File: src/rtl/mbist_march_ctrl.sv
// ---------------------------------------------------------------------------
// mbist_march_ctrl
//
// March C- memory BIST engine. It drives the write_read/address/wdata stream
// of the memory under test and checks the returned read data.
//
// Memory timing:
//   - write data is presented one cycle ahead of its write
//   - read data comes back two cycles after the read is issued
//
// Ports
//   clk            system clock, all logic on posedge
//   rst_n          synchronous active-low reset
//   start          one-cycle pulse, accepted only in IDLE
//   busy           high from the cycle after start until the done cycle
//   done           one-cycle pulse at end of run
//   fail           sticky mismatch flag, cleared at start
//   fail_addr      address of the first mismatch
//   fail_elem      march element (0..5) of the first mismatch
//   fail_pass      (MBIST_CKBD_EN only) 0 = solid pass, 1 = checkerboard
//                  pass, for the first mismatch
//   mem_write_read 1 = write, 0 = read
//   mem_address    memory address
//   mem_wdata      memory write data, leads its write by one cycle
//   mem_rdata      memory read data
//
// Optional feature macro: MBIST_CKBD_EN
//   When defined, a second March C- pass follows the solid pass using a
//   01-repeating checkerboard background. The two passes run back to back
//   with no done pulse between them.
// ---------------------------------------------------------------------------
module mbist_march_ctrl #(
  parameter int DATA_WIDTH = 8,
  parameter int ADDR_WIDTH = 4,
  parameter int LAST_ADDR  = 15
) (
  input  logic                  clk,
  input  logic                  rst_n,
  input  logic                  start,
  output logic                  busy,
  output logic                  done,
  output logic                  fail,
  output logic [ADDR_WIDTH-1:0] fail_addr,
  output logic [2:0]            fail_elem,
`ifdef MBIST_CKBD_EN
  output logic                  fail_pass,
`endif
  output logic                  mem_write_read,
  output logic [ADDR_WIDTH-1:0] mem_address,
  output logic [DATA_WIDTH-1:0] mem_wdata,
  input  logic [DATA_WIDTH-1:0] mem_rdata
);

  localparam logic [ADDR_WIDTH-1:0] ADDR_TOP = ADDR_WIDTH'(LAST_ADDR);

  typedef enum logic [2:0] {
    S_IDLE,
    S_PRELOAD,
    S_RUN,
    S_DRAIN,
    S_DONE
  } state_t;

  state_t state;

  // Pointer to the op that will be issued on the next RUN cycle.
  logic [2:0]            nxt_elem_q;
  logic [ADDR_WIDTH-1:0] nxt_addr_q;
  logic                  nxt_ph_q;
  // Set once the pointer has moved past the final op of the pass.
  logic                  end_q;
  logic                  drain_cnt;

  // Attributes of the op currently on the memory bus.
  logic                  cur_rd_q;
  logic [DATA_WIDTH-1:0] cur_exp_q;
  logic [2:0]            cur_elem_q;

  // Pass selector: 0 = solid background, 1 = checkerboard background.
  logic                  pass_q;
`ifndef MBIST_CKBD_EN
  assign pass_q = 1'b0;
`endif

  // Read-check pipe, aligned with the two-cycle read latency.
  logic                  vld_p1, vld_p2;
  logic [DATA_WIDTH-1:0] exp_p1, exp_p2;
  logic [ADDR_WIDTH-1:0] addr_p1, addr_p2;
  logic [2:0]            elem_p1, elem_p2;
`ifdef MBIST_CKBD_EN
  logic                  pass_p1, pass_p2;
`endif

  // -------------------------------------------------------------------------
  // March C- op table helpers
  // -------------------------------------------------------------------------
  function automatic logic [DATA_WIDTH-1:0] bg_of(input logic p);
    bg_of = p ? DATA_WIDTH'({(DATA_WIDTH/2){2'b01}}) : '0;
  endfunction

  // E0 and E5 have a single op per address; E1..E4 have read then write.
  function automatic logic elem_two_ops(input logic [2:0] e);
    elem_two_ops = (e != 3'd0) && (e != 3'd5);
  endfunction

  function automatic logic elem_down(input logic [2:0] e);
    elem_down = (e == 3'd3) || (e == 3'd4);
  endfunction

  function automatic logic op_is_write(input logic [2:0] e, input logic ph);
    if (e == 3'd0)      op_is_write = 1'b1;
    else if (e == 3'd5) op_is_write = 1'b0;
    else                op_is_write = ph;
  endfunction

  // Data of an op: write data for writes, expected read data for reads.
  function automatic logic [DATA_WIDTH-1:0] op_data(input logic [2:0] e,
                                                    input logic ph,
                                                    input logic [DATA_WIDTH-1:0] b);
    logic inv;
    if ((e == 3'd1) || (e == 3'd3))      inv = ph;
    else if ((e == 3'd2) || (e == 3'd4)) inv = !ph;
    else                                 inv = 1'b0;
    op_data = inv ? ~b : b;
  endfunction

  logic [DATA_WIDTH-1:0] bg;
  assign bg = bg_of(pass_q);

  // -------------------------------------------------------------------------
  // Next-op pointer advance
  // -------------------------------------------------------------------------
  logic [2:0]            adv_elem;
  logic [ADDR_WIDTH-1:0] adv_addr;
  logic                  adv_ph;
  logic                  adv_last;

  always_comb begin
    adv_elem = nxt_elem_q;
    adv_addr = nxt_addr_q;
    adv_ph   = 1'b0;
    adv_last = 1'b0;
    if (elem_two_ops(nxt_elem_q) && !nxt_ph_q) begin
      adv_ph = 1'b1;
    end else if (elem_down(nxt_elem_q)) begin
      if (nxt_addr_q == '0) begin
        adv_elem = nxt_elem_q + 3'd1;
        adv_addr = elem_down(nxt_elem_q + 3'd1) ? ADDR_TOP : '0;
      end else begin
        adv_addr = nxt_addr_q - 1'b1;
      end
    end else begin
      if (nxt_addr_q == ADDR_TOP) begin
        if (nxt_elem_q == 3'd5) begin
          adv_last = 1'b1;
          adv_elem = 3'd0;
          adv_addr = '0;
        end else begin
          adv_elem = nxt_elem_q + 3'd1;
          adv_addr = elem_down(nxt_elem_q + 3'd1) ? ADDR_TOP : '0;
        end
      end else begin
        adv_addr = nxt_addr_q + 1'b1;
      end
    end
  end

  // -------------------------------------------------------------------------
  // Control FSM with registered outputs and first-fail capture
  // -------------------------------------------------------------------------
  always_ff @(posedge clk) begin
    if (!rst_n) begin
      state          <= S_IDLE;
      busy           <= 1'b0;
      done           <= 1'b0;
      fail           <= 1'b0;
      fail_addr      <= '0;
      fail_elem      <= '0;
      mem_write_read <= 1'b0;
      mem_address    <= '0;
      mem_wdata      <= '0;
      nxt_elem_q     <= '0;
      nxt_addr_q     <= '0;
      nxt_ph_q       <= 1'b0;
      end_q          <= 1'b0;
      drain_cnt      <= 1'b0;
      cur_rd_q       <= 1'b0;
      cur_exp_q      <= '0;
      cur_elem_q     <= '0;
`ifdef MBIST_CKBD_EN
      pass_q         <= 1'b0;
      fail_pass      <= 1'b0;
`endif
    end else begin
      done <= 1'b0;
      case (state)
        S_IDLE: begin
          if (start) begin
            state          <= S_PRELOAD;
            busy           <= 1'b1;
            fail           <= 1'b0;
            fail_addr      <= '0;
            fail_elem      <= '0;
`ifdef MBIST_CKBD_EN
            pass_q         <= 1'b0;
            fail_pass      <= 1'b0;
`endif
            nxt_elem_q     <= '0;
            nxt_addr_q     <= '0;
            nxt_ph_q       <= 1'b0;
            end_q          <= 1'b0;
            cur_rd_q       <= 1'b0;
            mem_write_read <= 1'b0;
            mem_address    <= '0;
            mem_wdata      <= bg_of(1'b0);
          end
        end

        S_PRELOAD, S_RUN: begin
          if ((state == S_RUN) && end_q) begin
            state          <= S_DRAIN;
            mem_write_read <= 1'b0;
            cur_rd_q       <= 1'b0;
            drain_cnt      <= 1'b0;
          end else begin
            // Issue the pointed op and preload the data of the op after it.
            state          <= S_RUN;
            mem_write_read <= op_is_write(nxt_elem_q, nxt_ph_q);
            mem_address    <= nxt_addr_q;
            cur_rd_q       <= !op_is_write(nxt_elem_q, nxt_ph_q);
            cur_exp_q      <= op_data(nxt_elem_q, nxt_ph_q, bg);
            cur_elem_q     <= nxt_elem_q;
            nxt_elem_q     <= adv_elem;
            nxt_addr_q     <= adv_addr;
            nxt_ph_q       <= adv_ph;
            end_q          <= adv_last;
            mem_wdata      <= op_data(adv_elem, adv_ph, bg);
          end
        end

        S_DRAIN: begin
          if (drain_cnt) begin
`ifdef MBIST_CKBD_EN
            if (!pass_q) begin
              state       <= S_PRELOAD;
              pass_q      <= 1'b1;
              nxt_elem_q  <= '0;
              nxt_addr_q  <= '0;
              nxt_ph_q    <= 1'b0;
              end_q       <= 1'b0;
              mem_address <= '0;
              mem_wdata   <= bg_of(1'b1);
            end else begin
              state <= S_DONE;
              done  <= 1'b1;
            end
`else
            state <= S_DONE;
            done  <= 1'b1;
`endif
          end else begin
            drain_cnt <= 1'b1;
          end
        end

        S_DONE: begin
          state <= S_IDLE;
          busy  <= 1'b0;
        end

        default: state <= S_IDLE;
      endcase

      // Only the first mismatch records its location; fail stays sticky.
      if (vld_p2 && (mem_rdata != exp_p2)) begin
        fail <= 1'b1;
        if (!fail) begin
          fail_addr <= addr_p2;
          fail_elem <= elem_p2;
`ifdef MBIST_CKBD_EN
          fail_pass <= pass_p2;
`endif
        end
      end
    end
  end

  // -------------------------------------------------------------------------
  // p1: read issued last cycle, memory capturing the word
  // -------------------------------------------------------------------------
  always_ff @(posedge clk) begin
    if (!rst_n) begin
      vld_p1 <= 1'b0;
      vld_p2 <= 1'b0;
    end else begin
      vld_p1 <= cur_rd_q;
      vld_p2 <= vld_p1;
    end
  end

  always_ff @(posedge clk) begin
    exp_p1  <= cur_exp_q;
    addr_p1 <= mem_address;
    elem_p1 <= cur_elem_q;
`ifdef MBIST_CKBD_EN
    pass_p1 <= pass_q;
`endif
    // -----------------------------------------------------------------------
    // p2: read data valid on mem_rdata, compared this cycle
    // -----------------------------------------------------------------------
    exp_p2  <= exp_p1;
    addr_p2 <= addr_p1;
    elem_p2 <= elem_p1;
`ifdef MBIST_CKBD_EN
    pass_p2 <= pass_p1;
`endif
  end

endmodule

File: config.mk
export PLATFORM = asap7
export DESIGN_NAME = mbist_march_ctrl
export DESIGN_NICKNAME = d
export VERILOG_FILES = /design/src/rtl/mbist_march_ctrl.sv
export SDC_FILE = /design/constraint.sdc
export NUM_CORES = 1
export LEC_CHECK = 0
export BUFFER_PORTS_ARGS = -buffer_cell BUFx2_ASAP7_75t_R
export CAP_MARGIN = 20
export CORE_MARGIN = 1.5
export CORE_UTILIZATION = 50
export CORNER = BC
export CTS_BUF_LIST = BUFx8_ASAP7_75t_R
export DETAILED_ROUTE_END_ITERATION = 6
export GPL_ROUTABILITY_DRIVEN = 0
export PLACE_DENSITY_LB_ADDON = 0.08
export SLEW_MARGIN = 25
export SYNTH_ARGS = -nofsm -noshare
export SYNTH_HDL_FRONTEND = slang
export SYNTH_SLANG_ARGS = --single-unit
File: constraint.sdc
# times in ps, capacitances in fF
create_clock -name clk -period 575 [get_ports clk]
set_clock_uncertainty 5 [all_clocks]
set_input_delay 57.5 -clock clk [delete_from_list [all_inputs] [get_ports clk]]
set_output_delay 57.5 -clock clk [all_outputs]
set_load 3 [all_outputs]
== Word level (Yosys, flattened, before mapping) ==
Cells that the tools add are included.

* Latch bits: 0
* Input port bits: 11
* Memories: 0
* ROM bits: 0
* Flip-flop bits (word level): 80
* RAM bits: 0

* Reductions and logical operators: 32
* Muxes and demuxes: 72
* Equality and inequality tests: 23
* Bitwise logic cells: 1
* Divide/modulo/power cells: 0
* Add/sub/neg operators: 3
* Shift-type cells: 0
* Multipliers: 0
* $lt $le $gt $ge: 0

{| class="wikitable"
|+ Operators by type and width
! kind !! number
|-
| 2-to-1 mux 4 bit || 13
|-
| 2-to-1 mux 3 bit || 13
|-
| 2-to-1 mux 8 bit || 4
|-
| 2-to-1 mux 1 bit || 31
|-
| == test 3 x 2 -> 1 bit, second input constant || 7
|-
| one-hot mux 4 bit (2 select lines) || 2
|-
| one-hot mux 8 bit (2 select lines) || 1
|-
| == test 3 bit, second input constant || 5
|-
| AND reduction 2 bit || 7
|-
| one-hot mux 1 bit (2 select lines) || 6
|-
| != test 2 bit, second input constant || 5
|-
| nonzero test 2 bit || 5
|-
| == test 3 x 1 -> 1 bit, second input constant || 3
|-
| one-hot mux 3 bit (3 select lines) || 1
|-
| != test 8 bit || 1
|-
| logical NOT 3 bit || 2
|-
| logical OR 1 bit || 6
|-
| one-hot mux 3 bit (2 select lines) || 1
|-
| adder 4 x 1 -> 4 bit, second input constant || 1
|-
| == test 4 bit, second input constant || 1
|-
| logical AND 1 bit || 4
|-
| logical NOT 4 bit || 1
|-
| AND reduction 4 bit || 1
|-
| subtractor 4 x 1 -> 4 bit, second input constant || 1
|-
| other kinds (7) || 9
|}

== Longest topological paths before layout ==
Gate-level depths: netlist of the first run.

* Depth after elaboration: 15
* Gate-level depth with buffers: 7
* Gate-level depth less buffers: 5

== Worst setup path after synthesis of the first run ==
Ideal clock, no wire load.

* Path type: input port to flip-flop
* Start: input mem_rdata[5]
* End: register fail_addr[0]
* Stages on the path: 6
* Buffers on the path: 1
* Setup slack: 361.7 ps
* Required time: 554.9 ps
* Arrival time: 193.2 ps
* Cells stage by stage: OR4x1 > OR5x1 > OA211x2 > BUFx4f > AOI211x1 > OA21x2

* Word-level cells in the longest chain between the ends: 3

{| class="wikitable"
|+ RTL lines
! item !! line !! RTL
|-
| start, declared || 51 || <nowiki>input logic [DATA_WIDTH-1:0] mem_rdata</nowiki>
|-
| != test 8 bit || 275 || <nowiki>if (vld_p2 && (mem_rdata != exp_p2)) begin</nowiki>
|-
| logical AND 1 bit || 275 ||
|-
| 2-to-1 mux 4 bit || 275 ||
|-
| end signal, assigned || 278 || <nowiki>fail_addr <= addr_p2;</nowiki>
|-
| end, declared || 43 || <nowiki>output logic [ADDR_WIDTH-1:0] fail_addr,</nowiki>
|}

No other way between the ends.
A chain may end at the register's enable or synchronous reset.

== Worst setup path in the final report of the first run ==
* Start: register nxt_elem_q[2]
* End: register nxt_addr_q[2]

* Word-level cells in the longest chain between the ends: 10
* Elaborated cells between the ends (all ways): 22
* Those cells by class: 1 x add/sub; 7 x eq/ne; 8 x mux; 6 x reduce/logical

{| class="wikitable"
|+ RTL lines
! item !! line !! RTL
|-
| start, declared || 67 || <nowiki>logic [2:0] nxt_elem_q;</nowiki>
|-
| start signal, assigned || 233 || <nowiki>nxt_elem_q <= adv_elem;</nowiki>
|-
| adder 3 x 1 -> 3 bit || 148, 160 ||
|-
| == test 3 x 2 -> 1 bit or == test 3 bit (tied branches) || 107 || <nowiki>elem_down = (e == 3'd3) || (e == 3'd4);</nowiki>
|-
| logical OR 1 bit || 107 ||
|-
| 2-to-1 mux 4 bit || 148, 160 ||
|-
| 2-to-1 mux 4 bit || 154 || <nowiki>if (nxt_elem_q == 3'd5) begin</nowiki>
|-
| 2-to-1 mux 4 bit || 153 || <nowiki>if (nxt_addr_q == ADDR_TOP) begin</nowiki>
|-
| 2-to-1 mux 4 bit || 145 || <nowiki>end else if (elem_down(nxt_elem_q)) begin</nowiki>
|-
| 2-to-1 mux 4 bit || 143 || <nowiki>if (elem_two_ops(nxt_elem_q) && !nxt_ph_q) begin</nowiki>
|-
| 2-to-1 mux 4 bit || 220 || <nowiki>if ((state == S_RUN) && end_q) begin</nowiki>
|-
| one-hot mux 4 bit (2 select lines) || 196 || <nowiki>case (state)</nowiki>
|-
| end signal, assigned || 234 || <nowiki>nxt_addr_q <= adv_addr;</nowiki>
|-
| end, declared || 68 || <nowiki>logic [ADDR_WIDTH-1:0] nxt_addr_q;</nowiki>
|}

Parallel ways exist; a longest one is shown, timed or not. The select of a mux whose other input is x is not followed.

==> results.py, run 1 <==
metrics = {
    "global_route": {
        "grt_pass1_vias": 2243,
        "grt_remaining_overflow": 0,
        "grt_use_total_pct": 5.52,
        "grt_pass1_wl_um": 996,
        "grt_max_degree": 32,
    },
    "setup_path": {
        "crit_cells": 5,
        "slowest_delay_ps": 72,
        "crit_family": "flip-flops",
        "path_max_fanout": 15,
        "start_kind": "flop",
        "worst_path_max_delay_cell": "DFFHQNx1",
        "worstRegToRegCells": 5,
        "path_cells": "INVx1, OR3x1, AO221x1, AND5x1, AO221x2",
        "crit_type": "reg2reg",
        "cp.arrival_ps": 270,
        "cp-end-kind": "flop",
        "path_buf_inv": 1,
        "cp.required_ps": 608,
    },
    "routing": {
        "avgRoutedWirePerCell_um": 1.61,
        "drcViolationCount": 0,
        "vias": 2411,
        "antenna_left": 0,
        "finalWirelength_um": 592,
        "drtIter0Drc": 99,
        "viasPerCell": 6.55,
        "first_pass_iters": 3,
    },
    "clock_tree": {
        "cts_made_buffers": 5,
        "postCtsSetupRepairBufs": 0,
        "cts_tree": "built",
        "post_cts_resized": 0,
        "clkLatencyLatePin_ps": 38,
        "cts_htree_levels": 2,
        "clockBufferDepth": 2,
        "cts_sinks": 52,
        "path_clk_slew_ps": 15,
        "holdBufCountCts": 0,
        "ctsRootBufferMaster": "BUFx8",
    },
    "floorplanning": {
        "io_pins": 34,
        "die_area_um2": 135,
        "core_um2": 71.9,
        "die_w_um": 11.6,
        "fp.dieH_um": 11.6,
        "initial_core_util_pct": 51.9,
        "rows": 31,
    },
    "job": {
        "max-cap-violations": 0,
    },
    "synth": {
        "synth_seq_area_share_pct": 40.7,
        "synth_top_area_share_pct": 40.7,
        "syn_area_um2": 37.3,
        "synthTopCellsByCount": "DFFHQNx1, INVx1, BUFx2, OA21x2",
        "ys.warnings.count": 1,
        "synth.distinct_cells": 38,
        "synth.area.top_cells": "DFFHQNx1, INVx1, OA21x2, AOI211x1, BUFx2",
        "avgSynthCellArea_um2": 0.127,
        "synth_fp_nets": 304,
        "yosys.area.top_type": "DFFHQNx1",
        "syn_inst": 293,
        "ys_ff_latch": 52,
        "synthArstFlopShare_pct": 0,
        "synth-main-ff-cell": "DFFHQNx1",
    },
    "placed_design": {
        "post_dp_cell_area_um2": 39.1,
        "dpl.hpwl_um": 434,
        "placed_cells": 360,
        "portBuffers": 33,
    },
    "run_status": {
        "status": "completed",
    },
    "finish": {
        "layout.nets": 316,
        "syn_to_final_growth_pct": 8.73,
        "drive_above_1_share_pct": 30.4,
        "layout.cells.non_filler": 368,
        "n_antenna_cell": 0,
        "final_cell_area_um2": 40.5,
    },
    "sta": {
        "maxSlewHeadroom_pct": 70.7,
        "fmax_mhz": 4210,
        "fin_setup_tns_ps": 0,
        "setup_violations": 0,
        "report.final.slew_viol_count": 0,
        "rsz0062_at_grt": "no",
        "hold_viol": 0,
        "period_minus_slack_ps": 237,
        "period_share_pct": 41.3,
        "worst-slew-pin-transition_ps": 93.7,
    },
    "min_path": {
        "hp-class": "reg2reg",
        "holdPathStages": 1,
    },
    "power": {
        "power_frac_clock_pct": 31.6,
        "peakVddDrop_mv": 1.67,
        "p_int_uw": 217,
        "p_comb_share_pct": 15.6,
        "cellPowerDensity_mw_per_mm2": 7520,
        "seqPwrFrac_pct": 52.8,
        "leakagePower_nw": 24.3,
        "p_sw_uw": 87.6,
        "switching_share_pct": 28.7,
        "p_total_uw": 305,
    },
}
==> area by class of cell <==
class / count / area (um^2)
Sequential cell: 52 / 15.2
Fill cell: 377 / 31.3
Clock buffer: 5 / 0.875
Timing Repair Buffer: 33 / 2.41
Inverter: 52 / 2.27
Tap cell: 62 / 1.81
Multi-Input combinational cell: 161 / 17.5
Clock inverter: 3 / 0.539
==> metrics by stage <==
stage	utilization [%]	hold slack [ps]	setup slack, ps
3_5_place_dp	54.4	23.4	334
2_1_floorplan	-	23.2	362
3_3_place_gp	54.4	23.2	339
6_report	56.4	22.9	338
5_1_grt	56.4	23.5	330
4_1_cts	56.4	22.6	339
==> power groups by stage <==
stage          Combinational [mW]  Sequential, mW  Clock [mW]
2_1_floorplan              0.0510           0.160           0
3_3_place_gp               0.0477           0.166           0
3_5_place_dp               0.0478           0.166           0
4_1_cts                    0.0478           0.161      0.0973
5_1_grt                    0.0500           0.161       0.101
6_report                   0.0476           0.161      0.0961
==> state kept, by name (all words and copies together) (netlist names), 3 cells and up <==
register     flops
elem_p2          3
elem_p1          3
fail_elem        3
nxt_elem_q       3
cur_elem_q       3
state            3
fail_addr        4
addr_p1          4
addr_p2          4
nxt_addr_q       4
mem_address      4
==> worst reg2reg max path, stage delays in order, from the launching register on <==
cell	delay, ps
DFFHQNx1	72
INVx1	48
OR3x1	41
AO221x1	28
AND5x1	19
AO221x2	25
==> layout by cell type, fill, tap and decap left out, types with 7 or more instances in the layout <==
master,count
INVx1,52
DFFHQNx1,52
BUFx2,33
OA21x2,19
NOR2x1,15
AND3x1,15
NAND2x1,12
AND2x2,11
AND4x1,9
OR3x1,8
AOI211x1,8
AO21x1,8
OA211x2,7
==> final timing paths <==
check | start | to | slack (ps)
worst min-delay path | elem_p1[1] | elem_p2[1] | 23
worst max register to register | nxt_elem_q[2] | nxt_addr_q[2] | 338
worst max-delay path | nxt_elem_q[2] | nxt_addr_q[2] | 338
worst min register to register | elem_p1[1] | elem_p2[1] | 23
==> logic make-up after synthesis <==
group | share of synthesized area [%]
DFF | 40.7
AOI/OAI and AO/OA | 23.2
buffers and inverters | 12.5
and+or+nand+nor | 22.3
xor gates and xnor gates | 1.29
==> per-layer routing <==
layer | part of all wire [%] | up-vias | global-route usage, % | wire length [um]
M7 | 0 | - | 0 | 0
M6 | 0 | 0 | 0 | 0
M5 | 4.9 | 0 | 2.15 | 29
M4 | 6.3 | 30 | 1.29 | 37
M3 | 49 | 116 | 11.2 | 290
M2 | 40 | 1258 | 12.1 | 235
M1 | - | 1007 | - | -
Note: power is estimated with default switching activity, not from simulation.
==> inputs of run 2 (changes only) <==
--- a/config.mk
+++ b/config.mk
@@ -5,6 +5,7 @@
 export SDC_FILE = /design/constraint.sdc
 export NUM_CORES = 1
 export LEC_CHECK = 0
+export ABC_AREA = 1
 export BUFFER_PORTS_ARGS = -buffer_cell BUFx2_ASAP7_75t_R
 export CAP_MARGIN = 20
 export CORE_MARGIN = 1.5
==> constraint.sdc (replaced) <==
# times in ps, capacitances in fF
create_clock -name clk -period 230 [get_ports clk]
set_clock_uncertainty 5 [all_clocks]
set_input_delay 23 -clock clk [delete_from_list [all_inputs] [get_ports clk]]
set_output_delay 23 -clock clk [all_outputs]
set_load 3 [all_outputs]
==> results.py, run 2 <==
metrics = {
    "sta": {
        "period_share_pct": 89.1,
        "setup_violations": 0,
        "hold_viol": 0,
        "fin_setup_tns_ps": 0,
        "period_minus_slack_ps": 205,
        "setup_slack_ps": 25.1,
        "worst-slew-pin-transition_ps": 54.8,
        "maxSlewHeadroom_pct": 82.9,
        "rsz0062_at_grt": "no",
        "report.final.slew_viol_count": 0,
        "fmax_mhz": 4880,
    },
    "min_path": {
        "hp-class": "in2reg",
    },
    "power": {
        "p_int_uw": 570,
        "cellPowerDensity_mw_per_mm2": 19000,
        "peakVddDrop_mv": 5.04,
        "switching_share_pct": 30.6,
        "p_sw_uw": 252,
        "leakagePower_nw": 27.0,
        "power_frac_clock_pct": 27.7,
        "seqPwrFrac_pct": 49.9,
        "p_comb_share_pct": 22.4,
    },
    "synth": {
        "synth-main-ff-cell": "DFFHQNx1",
        "yosys.area.top_type": "DFFHQNx1",
        "synth_seq_area_share_pct": 39.2,
        "synth.distinct_cells": 36,
        "avgSynthCellArea_um2": 0.129,
        "ys.warnings.count": 1,
        "synthTopCellsByCount": "DFFHQNx1, INVx1, NOR2x1",
        "synth.area.top_cells": "DFFHQNx1, NOR2x1, AOI21x1, INVx1, NAND2x1",
        "synthArstFlopShare_pct": 0,
        "syn_area_um2": 38.7,
        "syn_inst": 300,
        "synth_most_common_cell": "DFFHQNx1",
        "synth_fp_nets": 311,
        "ys_ff_latch": 52,
        "synth_top_area_share_pct": 39.2,
    },
    "finish": {
        "fillerInstances": 429,
        "mostFrequentLayoutCells": "DFFHQNx1, INVx1, BUFx2",
        "layout.nets": 341,
        "n_antenna_cell": 0,
        "syn_to_final_growth_pct": 11.9,
        "drive_above_1_share_pct": 30.2,
        "final_common_cell": "DFFHQNx1",
    },
    "run_status": {
        "status": "completed",
    },
    "global_route": {
        "grt_max_degree": 20,
        "grt_pass1_vias": 2165,
        "grt_pass1_wl_um": 993,
        "grt_use_total_pct": 5.45,
        "grt_remaining_overflow": 0,
    },
    "clock_tree": {
        "cts_sinks": 52,
        "cts_made_buffers": 5,
        "clockBufferDepth": 2,
        "holdBufCountCts": 0,
        "cts_tree": "built",
        "clkLatencyLatePin_ps": 38,
        "cts_htree_levels": 2,
        "postCtsSetupRepairBufs": 0,
        "path_clk_slew_ps": 15,
        "post_cts_resized": 0,
        "ctsRootBufferMaster": "BUFx8",
    },
    "floorplanning": {
        "fp.dieH_um": 11.8,
        "io_pins": 34,
        "initial_core_util_pct": 51.2,
        "die_area_um2": 139,
        "rows": 32,
        "die_w_um": 11.8,
        "core_um2": 75.6,
    },
    "routing": {
        "viasPerCell": 5.88,
        "avgRoutedWirePerCell_um": 1.49,
        "first_pass_iters": 4,
        "vias": 2322,
        "finalWirelength_um": 588,
        "drcViolationCount": 0,
        "drtIter0Drc": 46,
        "antenna_left": 0,
    },
    "setup_path": {
        "cp.arrival_ps": 228,
        "path_max_fanout": 6,
        "start_kind": "flop",
        "cp.required_ps": 253,
        "crit_type": "reg2reg",
        "slowest_delay_ps": 53,
        "path_cells": "NAND2x1, NOR2x2, NAND2x2, INVx1, NAND2x1, NAND2x2, AOI21x1, OAI21x1, AOI21x1",
        "worst_path_max_delay_cell": "DFFHQNx1",
        "path_buf_inv": 1,
        "cp-end-kind": "flop",
        "crit_family": "simple AND/OR/NAND/NOR gates",
    },
    "placed_design": {
        "place_ws_ps": 24.2,
        "portBuffers": 33,
        "dpl.hpwl_um": 469,
    },
    "job": {
        "max-cap-violations": 0,
    },
}
[run 2: changes by cell type after synthesis, sizes merged, moves of 4 or more]
| cell | delta |
|---|---|
| AOI21 | +16 |
| AOI211 | -8 |
| NAND2 | +18 |
| NOR2 | +18 |
| OA21 | -6 |
| INV | +7 |
| AND4 | -7 |
| AO22 | +4 |
| OAI21 | +5 |
| BUF | -10 |
| AND3 | -7 |
| OR3 | -10 |
| NAND3 | +8 |
| OA211 | -6 |
[run 2: layer usage]
metal,GRT usage (%),vias to the layer above,wire (um)
M1,-,999,-
M2,12.2,1228,237
M3,11.4,73,296
M4,1.56,22,41
M5,1.25,0,13
M6,0,0,0
M7,0,-,0
[run 2: power groups by stage]
stage	registers, mW	clock network, mW	logic, mW
3_5_place_dp	0.422	0	0.186
6_report	0.410	0.228	0.184
2_1_floorplan	0.421	0	0.164
3_3_place_gp	0.422	0	0.185
5_1_grt	0.411	0.241	0.195
4_1_cts	0.410	0.232	0.186
[run 2: final cells by class]
type,count,area [um^2],share of cell area (%)
well taps,64,1.87,4.31
inverters,59,2.80,6.47
repair buffers,41,3.11,7.18
flip-flops and latches,52,15.2,35.1
clock buffers,5,0.875,2.02
multi-input cells,171,19.0,43.9
clock inverters,3,0.467,1.08
[run 2: final timing paths]
path | from | end | slack (ps) | cells past startpoint
worst max-delay path | nxt_addr_q[1] | mem_wdata[6] | 25 | 9
worst min-delay path | start | state[0] | 8 | 4
worst max register to register | nxt_addr_q[1] | mem_wdata[6] | 25 | 9
worst min register to register | addr_p1[0] | addr_p2[0] | 21 | 1
[run 2: through the flow]
step	hold slack, ps	power (mW)	std cells	utilization (%)	cell area [um^2]
after detailed placement	23.4	0.608	387	55.5	41.9
after CTS	7.26	0.828	395	57.2	43.3
after global placement	23.2	0.607	387	55.5	41.9
after global routing	7.66	0.847	395	57.2	43.3
final	7.53	0.822	395	57.2	43.3
after floorplan	23.2	0.585	300	-	38.7
[run 2: worst min-delay path: cells and delay by family]
kind                   cells  cell delay [ps]
and+or+nand+nor            2               21
buffers and inverters      2               17
[run 2: logic make-up (layout without fill, tap and decap cells)]
logic type / count (synthesis) / count (layout) / synth area share, %
buffers and inverters: 77 / 108 / 11.7
DFF: 52 / 52 / 39.2
and+or+nand+nor: 102 / 102 / 28.5
xor gates and xnor gates: 2 / 2 / 0.830
AOI/OAI and AO/OA: 67 / 67 / 19.7
==> inputs of run 3 (changes only) <==
--- a/config.mk
+++ b/config.mk
@@ -14,6 +14,7 @@
 export CTS_BUF_LIST = BUFx8_ASAP7_75t_R
 export DETAILED_ROUTE_END_ITERATION = 6
 export GPL_ROUTABILITY_DRIVEN = 0
+export MAX_ROUTING_LAYER = M5
 export PLACE_DENSITY_LB_ADDON = 0.08
 export SLEW_MARGIN = 25
 export SYNTH_ARGS = -nofsm -noshare
==> results.py, run 3 (synthesis gave the netlist of run 2 again) <==
metrics = {
    "sta": {
        "fmax_mhz": 4830,
        "period_share_pct": 90.1,
        "worst-slew-pin-transition_ps": 55.9,
        "report.final.slew_viol_count": 0,
        "fin_setup_tns_ps": 0,
        "maxSlewHeadroom_pct": 82.5,
        "setup_violations": 0,
        "rsz0062_at_grt": "no",
        "period_minus_slack_ps": 207,
        "hold_viol": 0,
    },
    "clock_tree": {
        "cts_sinks": 52,
        "cts_made_buffers": 5,
        "clkLatencyLatePin_ps": 39,
        "cts_tree": "built",
        "post_cts_resized": 0,
        "path_clk_slew_ps": 17,
        "postCtsSetupRepairBufs": 0,
        "holdBufCountCts": 0,
        "clockBufferDepth": 2,
        "cts_htree_levels": 2,
        "ctsRootBufferMaster": "BUFx8",
    },
    "routing": {
        "avgRoutedWirePerCell_um": 1.50,
        "drcViolationCount": 0,
        "first_pass_iters": 3,
        "viasPerCell": 5.91,
        "drtIter0Drc": 26,
        "antenna_left": 0,
        "vias": 2333,
        "finalWirelength_um": 594,
    },
    "setup_path": {
        "path_cells": "NAND2x2, NOR2x1, NAND2x1, NAND2x1, NOR2x2, AO21x1, OAI22x1",
        "cp-end-kind": "flop",
        "crit_path_frequent_cell": "NAND2x1",
        "cp.arrival_ps": 228,
        "r2r-start": "state[1]",
        "slowest_delay_ps": 51,
        "worst_path_max_delay_cell": "DFFHQNx1",
        "path_max_fanout": 6,
        "crit_type": "reg2reg",
        "cp.required_ps": 251,
        "start_kind": "flop",
        "crit_path_start": "state[1]",
    },
    "global_route": {
        "grt_pass1_wl_mm": 1.01,
        "grt_use_m3_pct": 10.9,
        "grt_use_total_pct": 7.18,
        "grt_pass1_vias": 2162,
        "grt_util_m2_pct": 12.4,
        "grt_remaining_overflow": 0,
        "grt.busiest_layer": "M2",
        "grt_max_degree": 20,
        "grt_util_m4_pct": 1.62,
    },
    "finish": {
        "n_antenna_cell": 0,
        "layout.nets": 341,
        "mostFrequentLayoutCells": "DFFHQNx1, INVx1, BUFx2",
        "syn_to_final_growth_pct": 12.1,
        "drive_above_1_share_pct": 30.2,
        "layout.cells.non_filler": 395,
        "fillerInstances": 403,
        "final_common_cell": "DFFHQNx1",
    },
    "floorplanning": {
        "fp.dieH_um": 11.8,
        "io_pins": 34,
        "die_area_um2": 139,
        "initial_core_util_pct": 51.2,
        "core_um2": 75.6,
        "rows": 32,
        "die_w_um": 11.8,
    },
    "run_status": {
        "status": "completed",
    },
    "placed_design": {
        "placed_cells": 387,
        "dpl.hpwl_um": 465,
        "portBuffers": 33,
    },
    "power": {
        "cellPowerDensity_mw_per_mm2": 19200,
        "leakagePower_nw": 27.1,
        "peakVddDrop_mv": 4.64,
    },
    "min_path": {
        "min_from": "start",
        "hp-class": "in2reg",
    },
    "job": {
        "max-cap-violations": 0,
    },
}
==> run 3: stage by stage <==
stage | hold WS [ps] | setup slack (ps) | cell area (um^2) | power [mW] | util (%)
after floorplan | 23.2 | 37.9 | 38.7 | 0.585 | -
after global placement | 23.2 | 24.3 | 41.9 | 0.607 | 55.5
after detailed placement | 23.4 | 23.4 | 41.9 | 0.608 | 55.5
after CTS | 6.75 | 25.0 | 43.3 | 0.838 | 57.3
after global routing | 7.08 | 15.7 | 43.3 | 0.857 | 57.3
final | 5.74 | 22.9 | 43.3 | 0.833 | 57.3
==> run 3: final cells by class <==
cell class | instances | area, um^2 | area share (%)
Timing Repair Buffer | 41 | 3.11 | 7.17
Sequential cell | 52 | 15.2 | 35.0
Inverter | 59 | 2.80 | 6.46
Multi-Input combinational cell | 171 | 19.0 | 43.8
Clock inverter | 3 | 0.539 | 1.24
Tap cell | 64 | 1.87 | 4.31
Clock buffer | 5 | 0.875 | 2.02
==> run 3: worst max-delay path: cells and delay by family (launching register included) <==
kind | cells | cell delay, ps
flops | 1 | 51
compound gates | 2 | 55
simple gates | 5 | 79
==> run 3: power breakdown <==
group | switching [mW] | leakage [nW] | internal (mW) | total (mW)
logic | 0.113 | 17.5 | 0.0717 | 0.185
clock network | 0.128 | 1.02 | 0.111 | 0.239
registers | 0.0186 | 8.53 | 0.391 | 0.410
==> run 3: routing by layer <==
layer / wire (um) / vias up
M3: 288 / 83
M2: 243 / 1226
M5: 22 / 0
M4: 40 / 25
M6: 0 / 0
M7: 0 / -
M1: - / 999
==> run 3: worst paths after layout <==
| kind | endpoint | slack [ps] | cells past startpoint |
|---|---|---|---|
| max reg2reg | nxt_addr_q[3] | 23 | 7 |
| min | state[0] | 6 | 4 |
| max | nxt_addr_q[3] | 23 | 7 |
| min reg2reg | addr_p2[0] | 22 | 1 |
